===== src/rtl/fpu_issue.sv =====
// Single-issue dispatcher for an FP pipeline: routes each request to one of four
// execution-unit wrappers or resolves it locally, then presents one writeback.
module fpu_issue #(
  parameter int unsigned TIMEOUT_CYCLES = 64
) (
  input  logic        clk,
  input  logic        rstn,
  input  logic        req_valid,
  output logic        req_ready,
  input  logic [2:0]  req_op,
  input  logic [31:0] req_a,
  input  logic [31:0] req_b,
  input  logic [5:0]  req_rd,
  output logic [31:0] op_a,
  output logic [31:0] op_b,
  output logic [3:0]  unit_en,
  input  logic [3:0]  unit_busy,
  input  logic [3:0]  unit_done,
  input  logic [31:0] fadd_result,
  input  logic [31:0] fsub_result,
  input  logic [31:0] fmul_result,
  input  logic [31:0] fdiv_result,
  output logic        wb_valid,
  input  logic        wb_ready,
  output logic [5:0]  wb_rd,
  output logic [31:0] wb_data,
  output logic        err_illegal,
  output logic        err_timeout,
  output logic        err_spurious
);

  typedef enum logic [1:0] {IDLE, ISSUE, WAIT, WB} state_t;

  localparam logic [7:0]  CNT_LAST = 8'(TIMEOUT_CYCLES - 1);
  localparam logic [31:0] QNAN     = 32'h7FC0_0000;

  state_t      state, state_nx;
  logic [3:0]  sel;
  logic [5:0]  rd;
  logic [7:0]  cnt;
  logic [31:0] sel_result;
  logic        sel_free;
  logic        sel_done;
  logic        timeout;

  assign sel_free = (unit_busy & sel) == 4'b0000;
  assign sel_done = (state == WAIT) && ((unit_done & sel) != 4'b0000);
  assign timeout  = (state == WAIT) && (cnt == CNT_LAST);

  // State register; the reset is synchronous to match the rest of the codebase.
  always_ff @(posedge clk) begin
    if (!rstn) state <= IDLE;
    else       state <= state_nx;
  end

  // NOTE: every always_comb assigns its outputs a default first so no path can infer a latch.
  always_comb begin
    state_nx = state;
    case (state)
      IDLE: begin
        if (req_valid) begin
          case (req_op)
            3'd0, 3'd1, 3'd2, 3'd3: state_nx = ISSUE;
            3'd4, 3'd5, 3'd6:       state_nx = WB;
            default:                state_nx = IDLE;
          endcase
        end
      end
      ISSUE:   if (sel_free) state_nx = WAIT;
      WAIT:    if (sel_done || timeout) state_nx = WB;
      WB:      if (wb_ready) state_nx = IDLE;
      default: state_nx = IDLE;
    endcase
  end

  always_comb begin
    req_ready = (state == IDLE);
    wb_valid  = (state == WB);
    unit_en   = 4'b0000;
    if (state == ISSUE && sel_free) unit_en = sel;
  end

  // sel is one-hot, so a priority chain is equivalent to a parallel mux here.
  always_comb begin
    sel_result = 32'h0;
    if      (sel[0]) sel_result = fadd_result;
    else if (sel[1]) sel_result = fsub_result;
    else if (sel[2]) sel_result = fmul_result;
    else if (sel[3]) sel_result = fdiv_result;
  end

  // NOTE: sequential state uses non-blocking assignments so every flop samples pre-edge values.
  always_ff @(posedge clk) begin
    if (!rstn) begin
      op_a         <= 32'h0;
      op_b         <= 32'h0;
      sel          <= 4'b0000;
      rd           <= 6'd0;
      cnt          <= 8'd0;
      wb_rd        <= 6'd0;
      wb_data      <= 32'h0;
      err_illegal  <= 1'b0;
      err_timeout  <= 1'b0;
      err_spurious <= 1'b0;
    end else begin
      err_illegal  <= 1'b0;
      err_timeout  <= 1'b0;
      err_spurious <= 1'b0;
      case (state)
        IDLE: begin
          if (req_valid) begin
            op_a <= req_a;
            op_b <= req_b;
            rd   <= req_rd;
            sel  <= 4'b0001 << req_op[1:0];
            case (req_op)
              3'd4: begin wb_data <= req_a ^ 32'h8000_0000; wb_rd <= req_rd; end
              3'd5: begin wb_data <= req_a & 32'h7FFF_FFFF; wb_rd <= req_rd; end
              3'd6: begin wb_data <= req_a;                 wb_rd <= req_rd; end
              3'd7: err_illegal <= 1'b1;
              default: ;
            endcase
          end
        end
        ISSUE: cnt <= 8'd0;
        WAIT: begin
          cnt <= cnt + 8'd1;
          if ((unit_done & ~sel) != 4'b0000) err_spurious <= 1'b1;
          // A real completion on the last allowed cycle beats the timeout.
          if (sel_done) begin
            wb_data <= sel_result;
            wb_rd   <= rd;
          end else if (timeout) begin
            err_timeout <= 1'b1;
            wb_data     <= QNAN;
            wb_rd       <= rd;
          end
        end
        default: ;
      endcase
    end
  end

endmodule


===== config.mk =====
export PLATFORM = asap7
export DESIGN_NAME = fpu_issue
export DESIGN_NICKNAME = d
export VERILOG_FILES = /design/src/rtl/fpu_issue.sv
export SDC_FILE = /design/constraint.sdc
export NUM_CORES = 1
export LEC_CHECK = 0
export BUFFER_PORTS_ARGS = -buffer_cell BUFx4_ASAP7_75t_R
export CAP_MARGIN = 20
export CORE_UTILIZATION = 30
export CORNER = WC
export DETAILED_ROUTE_END_ITERATION = 7
export MAX_ROUTING_LAYER = M5
export SYNTH_ARGS = -nofsm -noshare
export SYNTH_HDL_FRONTEND = slang
export SYNTH_SLANG_ARGS = --single-unit
export TNS_END_PERCENT = 100

===== constraint.sdc =====
# times in ps, capacitances in fF
create_clock -name clk -period 641 [get_ports clk]
set_clock_uncertainty 15 [all_clocks]
set_input_delay 64.1 -clock clk [delete_from_list [all_inputs] [get_ports clk]]
set_output_delay 64.1 -clock clk [all_outputs]
set_load 3 [all_outputs]

==> results_dict.tcl, run 1 <==
set metrics [dict create \
    status "finished, final reports clean" \
    detailroute.via_count 8123 \
    firstDrtPassIters 4 \
    rsz_0062_raised_after_global_routing "no" \
    layout_commonest_cell "BUFx4_ASAP7_75t_R" \
    cts.path.max_buffers 2 \
    grt_start_max_net_pins 45 \
    final_period_minus_worst_setup_slack_ps 602 \
    groute.layer.m4.usage_pct 5.37 \
    clk-insertion-delay-late_ps 125 \
    gr-usage-m2_pct 20.5 \
    yosysWarningCount 1 \
    total_leakage_power_nw 1870 \
    clock_tree.htree_level_count 4 \
    core_region_area_um2 291 \
    drt_iter0_drc 146 \
    clk_pin_slew_ps 23 \
    floorplan.rows 63 \
    setup.worst_path.start_class "flip-flop" \
    cts_sinks 125 \
    tritoncts "done" \
    timing.max_cap.violations 0 \
    fraction_of_the_cycle_the_final_worst_path_needs_pct 93.9 \
    start_util_pct 30.4 \
    combPwrFrac_pct 42.1 \
    design.portCount 324 \
    syn_nets 889 \
    detailedPlacementHpwl_um 2090 \
    max_slew_margin_pct 35.3 \
    final-seq-area_um2 36.5 \
    synth_sequential_area_ratio_pct 41.1 \
    synth-simple-area-share_pct 7.42 \
    grt_pass1_vias 8051 \
    floorplan.die.height_um 19.2 \
    fillCellCount 1434 \
    die_x_um 19.2 \
    drv_slew 0 \
    synth_comb_area_leader "compound AO/OA/AOI/OAI gates" \
    detail-route-antenna-nets 0 \
    synth_async_sr_flop_share_pct 0 \
    fin_setup_tns_ps 0 \
    class_of_the_tightest_hold_or_removal_check "primary input to flip-flop" \
    routability_congestion_estimate_from_global_placement 0.609 \
    fp.dieArea_um2 368 \
    grtUsageTotal_pct 12.0 \
    grt.overflow.total 0 \
    post_synth_num_cell_types 26 \
    critical_path_class "flip-flop to flip-flop" \
    pwr_dens_nw_per_um2 5880 \
    vdd_drop_max_mv 2.23 \
    detail_route.wirelength_um 2830 \
    portBuffers 323 \
    internal_power_uw 541 \
    post_synth.cell_area_avg_um2 0.131 \
    avgRoutedWirePerCell_um 2.30 \
    via_per_inst 6.60 \
    maxClockFrequency_mhz 1660 \
    clockRootBuffer "BUFx4_ASAP7_75t_R" \
    synth_seq_cells 125 \
    critPathRequiredTime_ps 739 \
    synth_xor_xnor_area_share_pct 0.181 \
    swShare_pct 32.1 \
    post_synthesis_compound_gate_area_fraction_pct 37.3 \
    cts_inserted_buffers 17 \
    grt_first_pass_wirelength_um 4250 \
    busiest_layer "M2" \
    areaGrowthSynthToFinish_pct 53.4 \
    timing_hold_violations_final 0 \
    crit_arrival_ps 700 \
    net-switching-power_uw 257 \
    gate_count_post_synth 676 \
    synth_ff_type "DFFHQNx1_ASAP7_75t_R" \
    setup_violations 0 \
    worst_pin_slew_ps 207 \
    multi_input_gate_area_um2 39.8 \
    type_of_destination_of_the_critical_path "flip-flop" \
    synth_adder_area_share_pct 0 \
    drcViolationCount 0 \
    synth_area_um2 88.6 \
    layout.nets 1306 \
    timing.critical_path.fanout_max 38 \
    clkPwrFrac_pct 24.0 \
    power_uw 800 \
    pwr-share-seq_pct 33.9 \
    most-common-layout-cells "BUFx4_ASAP7_75t_R (324), BUFx2_ASAP7_75t_R (158), INVx1_ASAP7_75t_R (133), DFFHQNx1_ASAP7_75t_R (124), AO22x1_ASAP7_75t_R (106)" \
    post_cts.repair.setup_buffers 0 \
    diodes 0 \
    layout-drive-gt1-share_pct 56.3 \
    m3_usage_pct 16.4 \
]
## layout make-up
class	count	area share, %
timing repair buffer	484	33.0
inverter	133	4.28
multi-input combinational	332	29.3
clock buffer	19	2.95
sequential	125	26.8
tap	126	2.70
clock inverter	11	0.890
## final timing paths
path	slack, ps	end	start	cells after the start
worst max-delay path	39	wb_data[0]	cnt[1]	6
worst min-delay path	5	sel[1]	req_op[0]	3
worst max register to register	39	wb_data[0]	cnt[1]	6
worst min register to register	80	op_b[19]	op_b[19]	2
## timing repair
| action | CTS | global route |
|---|---|---|
| hold endpoints to repair | 76 | 0 |
| gates resized for setup | 0 | 0 |
| hold buffers | 146 | 0 |
## power by group through the flow
stage	clock network, mW	registers [mW]	logic [mW]
2_1_floorplan	0	0.275	0.232
3_3_place_gp	0	0.277	0.327
3_5_place_dp	0	0.277	0.327
4_1_cts	0.195	0.271	0.341
5_1_grt	0.201	0.273	0.354
6_report	0.192	0.271	0.337
## registers in the layout (all words and copies together) (netlist names)
register	cells
cnt	8
err_illegal	1
err_spurious	1
err_timeout	1
op_a	32
op_b	32
rd	6
sel	4
state	2
wb_data	32
wb_rd	6
## kinds of logic (layout without fill, tap and decap cells)
| group | after synthesis | after routing |
|---|---|---|
| compound gates | 259 | 259 |
| buf+inv | 219 | 647 |
| flops | 125 | 125 |
| simple gates | 72 | 72 |
| xor+xnor | 1 | 1 |
## metal layers
layer / wire, µm / vias up
M2: 1110 / 4186
M5: 167 / 0
M1: - / 3255
M4: 364 / 149
M6: 0 / 0
M3: 1180 / 533
M7: 0 / -
## synthesized netlist by cell type, drive strengths merged (4+ instances only)
cell type  count  area, µm²
OA222         32       5.60
BUF           86       6.55
AO32           7      0.816
OR3            5      0.437
OA21          26       2.65
INV          133       5.82
NAND2         11      0.962
AND2          10      0.875
AND3          25       2.19
AO22         106       13.9
DFFHQN       125       36.5
AO21          29       2.54
OA211         32       3.73
OR2            4      0.350
OR4            4      0.408
AO221         24       3.50
NOR2           8      0.700
## worst max-delay path, stage by stage (launching register included)
cell and delay, ps:
DFFHQNx1_ASAP7_75t_R 102, OR4x1_ASAP7_75t_R 74, OR4x1_ASAP7_75t_R 85, OR4x1_ASAP7_75t_R 80, AO21x2_ASAP7_75t_R 105, AO221x1_ASAP7_75t_R 68
OA211x2_ASAP7_75t_R 54
## through the flow
| stage | setup slack (ps) | cells | hold WS (ps) | util [%] | cell area [µm²] |
|---|---|---|---|---|---|
| after detailed placement | 49.5 | 1054 | 79.4 | 41.2 | 120 |
| after global placement | 54.2 | 1054 | 79.2 | 41.2 | 120 |
| final | 39.0 | 1230 | 4.84 | 46.7 | 136 |
| after CTS | 39.0 | 1230 | 2.94 | 46.7 | 136 |
| after global routing | 19.0 | 1230 | 0.510 | 46.7 | 136 |
| after floorplan | 61.1 | 676 | 52.0 | - | 88.6 |
Power figures use the tool's default switching activity.
==> run 2: changes to the inputs <==
Settings changed: ABC_AREA set to 1, CELL_PAD_IN_SITES_DETAIL_PLACEMENT set to 1, CELL_PAD_IN_SITES_GLOBAL_PLACEMENT set to 1, PLACE_DENSITY_LB_ADDON set to 0.1.
==> run 2 against run 1 <==
  * Final cell count up 20%
  * Register-to-register slack improved by 67 ps
  * Sequential share of layout area decreased by 3.6 points
  * Count of clock-buffer cells in the layout up 8
  * Wire length up 24%
  * Critical path type is now flip-flop to output port
==> results_dict.tcl, run 2 <==
set metrics [dict create \
    core_region_area_um2 349 \
    synth_area_leader_cell "DFFHQNx1_ASAP7_75t_R" \
    layout.nets 1534 \
    class_of_the_tightest_hold_or_removal_check "primary input to flip-flop" \
    post_synth_most_frequent_cells "INVx1_ASAP7_75t_R (158), DFFHQNx1_ASAP7_75t_R (125), AOI21x1_ASAP7_75t_R (89), OAI21x1_ASAP7_75t_R (87), NOR2x1_ASAP7_75t_R (83)" \
    synthDominantCellAreaShare_pct 34.4 \
    synth_async_sr_flop_share_pct 0 \
    layout_commonest_cell "BUFx4_ASAP7_75t_R" \
    vdd_drop_max_mv 2.01 \
    min_path_cells 4 \
    crit_arrival_ps 530 \
    tritoncts "done" \
    ff2ff_setup_slack_ps 106 \
    grt_first_pass_wirelength_um 5280 \
    most-common-layout-cells "BUFx4_ASAP7_75t_R (324), BUFx2_ASAP7_75t_R (158), INVx1_ASAP7_75t_R (157), DFFHQNx1_ASAP7_75t_R (121), AOI21x1_ASAP7_75t_R (89)" \
    yosysWarningCount 1 \
    drv_slew 0 \
    grt.overflow.total 0 \
    fillCellCount 2354 \
    areaGrowthSynthToFinish_pct 48.2 \
    start_point_of_the_worst_min_delay_path "req_op[0]" \
    setup.worst_path.start_class "flip-flop" \
    worst_hold_slack_ps 8.95 \
    setup_violations 0 \
    post_synth.cell_area_avg_um2 0.120 \
    grt_start_max_net_pins 53 \
    timing.max_cap.violations 0 \
    fp.dieArea_um2 432 \
    r2r_start "state[1]" \
    clockRootBuffer "BUFx4_ASAP7_75t_R" \
    total_leakage_power_nw 2190 \
    firstDrtPassIters 3 \
    drt_iter0_drc 113 \
    rsz_0062_raised_after_global_routing "no" \
    worst_pin_slew_ps 229 \
    design.portCount 324 \
    crit_path_start "sel[2]" \
    layout-drive-gt1-share_pct 46.9 \
    type_of_destination_of_the_critical_path "output port" \
    setup_slack_ps 31.4 \
    diodes 0 \
    max_slew_margin_pct 28.5 \
    cts.path.max_buffers 2 \
    pre_cts_ws_ps 93.5 \
    detail_route.wirelength.m2_um 1410 \
    detail-route-antenna-nets 0 \
    synth_seq_cells 125 \
    synth_area_um2 106 \
    synth_ff_type "DFFHQNx1_ASAP7_75t_R" \
    clock_tree.htree_level_count 4 \
    status "finished, final reports clean" \
    fraction_of_the_cycle_the_final_worst_path_needs_pct 95.1 \
    die_x_um 20.8 \
    cp_slowest_stage_delay_ps 127 \
    timing_hold_violations_final 0 \
    grtUsageTotal_pct 13.0 \
    synth_top_cells_by_area "DFFHQNx1_ASAP7_75t_R (34%), AOI21x1_ASAP7_75t_R (9.8%), OAI21x1_ASAP7_75t_R (9.6%)" \
    synth.most_common_cell "INVx1_ASAP7_75t_R" \
    fin_setup_tns_ps 0 \
    final_period_minus_worst_setup_slack_ps 610 \
    clk-insertion-delay-late_ps 127 \
    start_util_pct 30.4 \
    m3_length_um 1570 \
    portBuffers 323 \
    routability_congestion_estimate_from_global_placement 0.606 \
    critical_path_class "flip-flop to output port" \
    detailedPlacementHpwl_um 2570 \
    final-seq-area_um2 36.5 \
    rr_endpoint "wb_data[25]" \
    reg_top3 "op_a (32), op_b (32), wb_data (32)" \
    via_per_inst 6.34 \
    detail_route.wirelength_um 3500 \
    synth_sequential_area_ratio_pct 34.4 \
    maxClockFrequency_mhz 1640 \
    drcViolationCount 0 \
    worst_r2r_path_depth 8 \
    hold_path_end "sel[0]" \
    cts_sinks 125 \
    detailroute.via_count 9337 \
    floorplan.rows 69 \
    slowest_stage_cell_crit_path "DFFHQNx2_ASAP7_75t_R" \
    clk_pin_slew_ps 24 \
    crit_family "buffers and inverters" \
    floorplan.die.height_um 20.8 \
    avgRoutedWirePerCell_um 2.38 \
    multi_input_gate_area_um2 56.6 \
    syn_nets 1093 \
    pwr_dens_nw_per_um2 5780 \
    gate_count_post_synth 880 \
    cts_inserted_buffers 17 \
    sequence_of_cells_on_the_critical_path "INVx2 > AOI22x1 > NAND2x1 > INVx1 > NAND2x2 > NOR2x1 > BUFx4" \
    grt_pass1_vias 9503 \
    m4_length_um 283 \
    critPathRequiredTime_ps 562 \
    post_synth_num_cell_types 29 \
    worst_path_bufs_invs 3 \
    timing.critical_path.fanout_max 7 \
]
[run 2: changes by cell type after synthesis, sizes merged, moves of 28 or more]
cell   change
NOR2      +85
AO22      -34
OAI21     +85
OA211     -28
NAND2     +51
INV       +33
OA222     -32
AOI21     +88
AND2      +28
[run 2: logic make-up (layout without fill, tap and decap cells)]
group	count (synthesis)	in the layout	synth area share, %
AO/OA/AOI/OAI	312	312	34.7
buffers and inverters	233	687	12.3
flip-flops	125	125	34.4
AND/OR/NAND/NOR	210	210	18.6
[run 2: layout make-up]
class                      instances  share of cell area [%]
multi-input combinational        522                    36.0
tap                              138                    2.56
inverter                         166                    4.76
timing repair buffer             489                    28.9
sequential                       125                    23.2
clock inverter                     5                   0.306
clock buffer                      27                    4.17
[run 2: how the worst max path moves through the flow]
stage / depth (start not counted) / slack [ps] / endpoint
2_1_floorplan: 10 / 187 / wb_data[10]
3_3_place_gp: 8 / 106 / wb_data[14]
3_5_place_dp: 8 / 94 / wb_data[15]
4_1_cts: 7 / 10 / unit_en[0]
5_1_grt: 7 / 1 / unit_en[0]
6_report: 7 / 31 / unit_en[0]
[run 2: worst reg2reg max path, delay by kind of cell, from the launching register on]
kind                   cells  stage delay, ps
buffers and inverters      3             175
and+or+nand+nor            3             118
DFF                        1             112
AOI/OAI and AO/OA          2              90
[run 2: repair_timing]
item	in CTS	in global routing
hold buffers	148	2
endpoints found under the setup margin	4	4
setup buffers	0	0
hold endpoints to repair	99	2
gates resized for setup	2	2
[run 2: per-stage QoR]
stage	utilization [%]	instance area, µm²	power, mW	cells
5_1_grt	45.0	157	0.943	1472
2_1_floorplan	-	106	0.536	880
3_5_place_dp	39.8	139	0.649	1290
4_1_cts	44.9	157	0.917	1470
3_3_place_gp	39.8	139	0.646	1290
6_report	45.0	157	0.908	1472
[run 2: layer usage]
| metal | up-vias | GRT usage, % | part of all wire (%) |
|---|---|---|---|
| M6 | 0 | - | 0 |
| M1 | 3723 | - | - |
| M2 | 4902 | 21.4 | 40 |
| M5 | 0 | 4.11 | 6.9 |
| M7 | - | - | 0 |
| M3 | 492 | 19.1 | 45 |
| M4 | 220 | 4.21 | 8.1 |
[run 2: power by group]
part | switching (mW) | leakage [nW] | internal, mW
combinational | 0.215 | 1700 | 0.168
sequential | 0.0140 | 337 | 0.251
clock | 0.0831 | 147 | 0.175
==> run 3: changes to the inputs <==
Clock period 641 ps to 725 ps, I/O delays scaled along.
==> run 3 against run 2 <==
  * Utilization is 0.70 points lower
  * Wire length grew 0.94%
  * Die area stayed put
  * Final cell count down 0.48%
  * Count of clock-buffer cells in the layout shrank 1
  * Clock power down 31%
  * Sequential power down 12%
  * Total power decreased by 17%
  * Sequential share of layout area up 0.35 points
  * Critical path type unchanged
==> results_dict.tcl, run 3 (synthesis results as in run 2) <==
set metrics [dict create \
    status "finished, final reports clean" \
    vdd_drop_max_mv 1.83 \
    cts.path.max_buffers 2 \
    core_region_area_um2 349 \
    pwr_dens_nw_per_um2 4860 \
    layout-drive-gt1-share_pct 46.3 \
    final_period_minus_worst_setup_slack_ps 666 \
    areaGrowthSynthToFinish_pct 45.9 \
    clockRootBuffer "BUFx4_ASAP7_75t_R" \
    clock_tree.htree_level_count 4 \
    final-seq-area_um2 36.5 \
    type_of_destination_of_the_critical_path "output port" \
    detailroute.via_count 9361 \
    detail-route-antenna-nets 0 \
    grt_pass1_vias 9353 \
    power_uw 752 \
    portBuffers 323 \
    avgRoutedWirePerCell_um 2.41 \
    routability_congestion_estimate_from_global_placement 0.620 \
    post_cts.repair.setup_buffers 0 \
    detail_route.wirelength_um 3530 \
    r2r_start "state[1]" \
    diodes 0 \
    m3_length_um 1570 \
    critical_path_class "flip-flop to output port" \
    maxClockFrequency_mhz 1500 \
    m4_length_um 305 \
    drt_iter0_drc 127 \
    detailedPlacementHpwl_um 2600 \
    critPathRequiredTime_ps 638 \
    clk_pin_slew_ps 21 \
    fp.dieArea_um2 432 \
    worst_pin_slew_ps 261 \
    place.detailed.instances 1291 \
    rsz_0062_raised_after_global_routing "no" \
    total_leakage_power_nw 2130 \
    timing_hold_violations_final 0 \
    layout_commonest_cell "BUFx4_ASAP7_75t_R" \
    start_util_pct 30.4 \
    drcViolationCount 0 \
    cts_sinks 125 \
    worst_r2r_path_depth 9 \
    fin_setup_tns_ps 0 \
    grtUsageTotal_pct 13.0 \
    grt_start_max_net_pins 53 \
    setup_violations 0 \
    die_x_um 20.8 \
    grt.overflow.total 0 \
    firstDrtPassIters 4 \
    fraction_of_the_cycle_the_final_worst_path_needs_pct 91.9 \
    drv_slew 0 \
    start_point_of_the_worst_min_delay_path "rstn" \
    floorplan.rows 69 \
    detail_route.wirelength.m2_um 1410 \
    grt_first_pass_wirelength_um 5290 \
    max_slew_margin_pct 18.5 \
    reg_top3 "op_a (32), op_b (32), wb_data (32)" \
    final_cells 1465 \
    min_path_cells 2 \
    via_per_inst 6.39 \
    multi_input_gate_area_um2 56.5 \
    fillCellCount 2369 \
    class_of_the_tightest_hold_or_removal_check "primary input to flip-flop" \
    crit_arrival_ps 579 \
    timing.max_cap.violations 0 \
    layout.nets 1530 \
    most-common-layout-cells "BUFx4_ASAP7_75t_R (324), BUFx2_ASAP7_75t_R (160), INVx1_ASAP7_75t_R (158), DFFHQNx1_ASAP7_75t_R (123), AOI21x1_ASAP7_75t_R (89)" \
    clk-insertion-delay-late_ps 125 \
    floorplan.die.height_um 20.8 \
    setup.worst_path.start_class "flip-flop" \
    tritoncts "done" \
    design.portCount 324 \
    timing.critical_path.fanout_max 7 \
    crit_path_start "state[0]" \
    cts_inserted_buffers 17 \
]
[run 3: cell count changes in the layout (fill, tap and decap cells not counted), sizes merged]
cell and change:
INV -2, BUF -5
[run 3: what timing repair did]
item,4_1_cts,5_1_grt
setup endpoints to repair,0,0
endpoints found under the hold margin,75,14
resized for setup,0,0
hold buffers,131,14
[run 3: worst paths after layout]
path,endpoint,slack [ps]
worst max-delay path,unit_en[1],59
worst min-delay path,cnt[3],11
worst max register to register,wb_data[29],113
worst min register to register,op_a[8],84
[run 3: where the power goes]
part           total [mW]  internal, mW  switching [mW]
Combinational       0.340         0.148           0.191
Clock               0.177         0.112          0.0649
Sequential          0.234         0.222          0.0124
[run 3: critical path, stage by stage, from the launching register on]
cell	delay, ps
DFFHQNx1_ASAP7_75t_R	121
INVx1_ASAP7_75t_R	50
NAND2x1_ASAP7_75t_R	54
INVx1_ASAP7_75t_R	61
NAND2x1_ASAP7_75t_R	77
NOR2x1_ASAP7_75t_R	32
BUFx4_ASAP7_75t_R	57
[run 3: layout make-up]
type / instances / share of cell area (%)
Clock buffer: 26 / 3.23
Timing Repair Buffer: 485 / 29.0
Clock inverter: 3 / 0.141
Inverter: 166 / 4.83
Tap cell: 138 / 2.60
Sequential cell: 125 / 23.6
Multi-Input combinational cell: 522 / 36.6
[run 3: through the flow]
stage / instance area (µm²) / utilization [%] / hold WS, ps / setup slack [ps]
2_1_floorplan: 106 / - / 61.4 / 271
3_3_place_gp: 139 / 39.8 / 82.7 / 125
3_5_place_dp: 139 / 39.8 / 83.0 / 111
4_1_cts: 154 / 44.0 / 0.00780 / 49.2
5_1_grt: 155 / 44.3 / 2.58 / 17.3
6_report: 155 / 44.3 / 11.3 / 58.6
[run 3: metal layers]
metal,part of all wire (%),global-route usage (%)
M5,6.9,4.48
M6,0,-
M7,0,-
M4,8.6,4.10
M3,45,18.9
M2,40,21.5
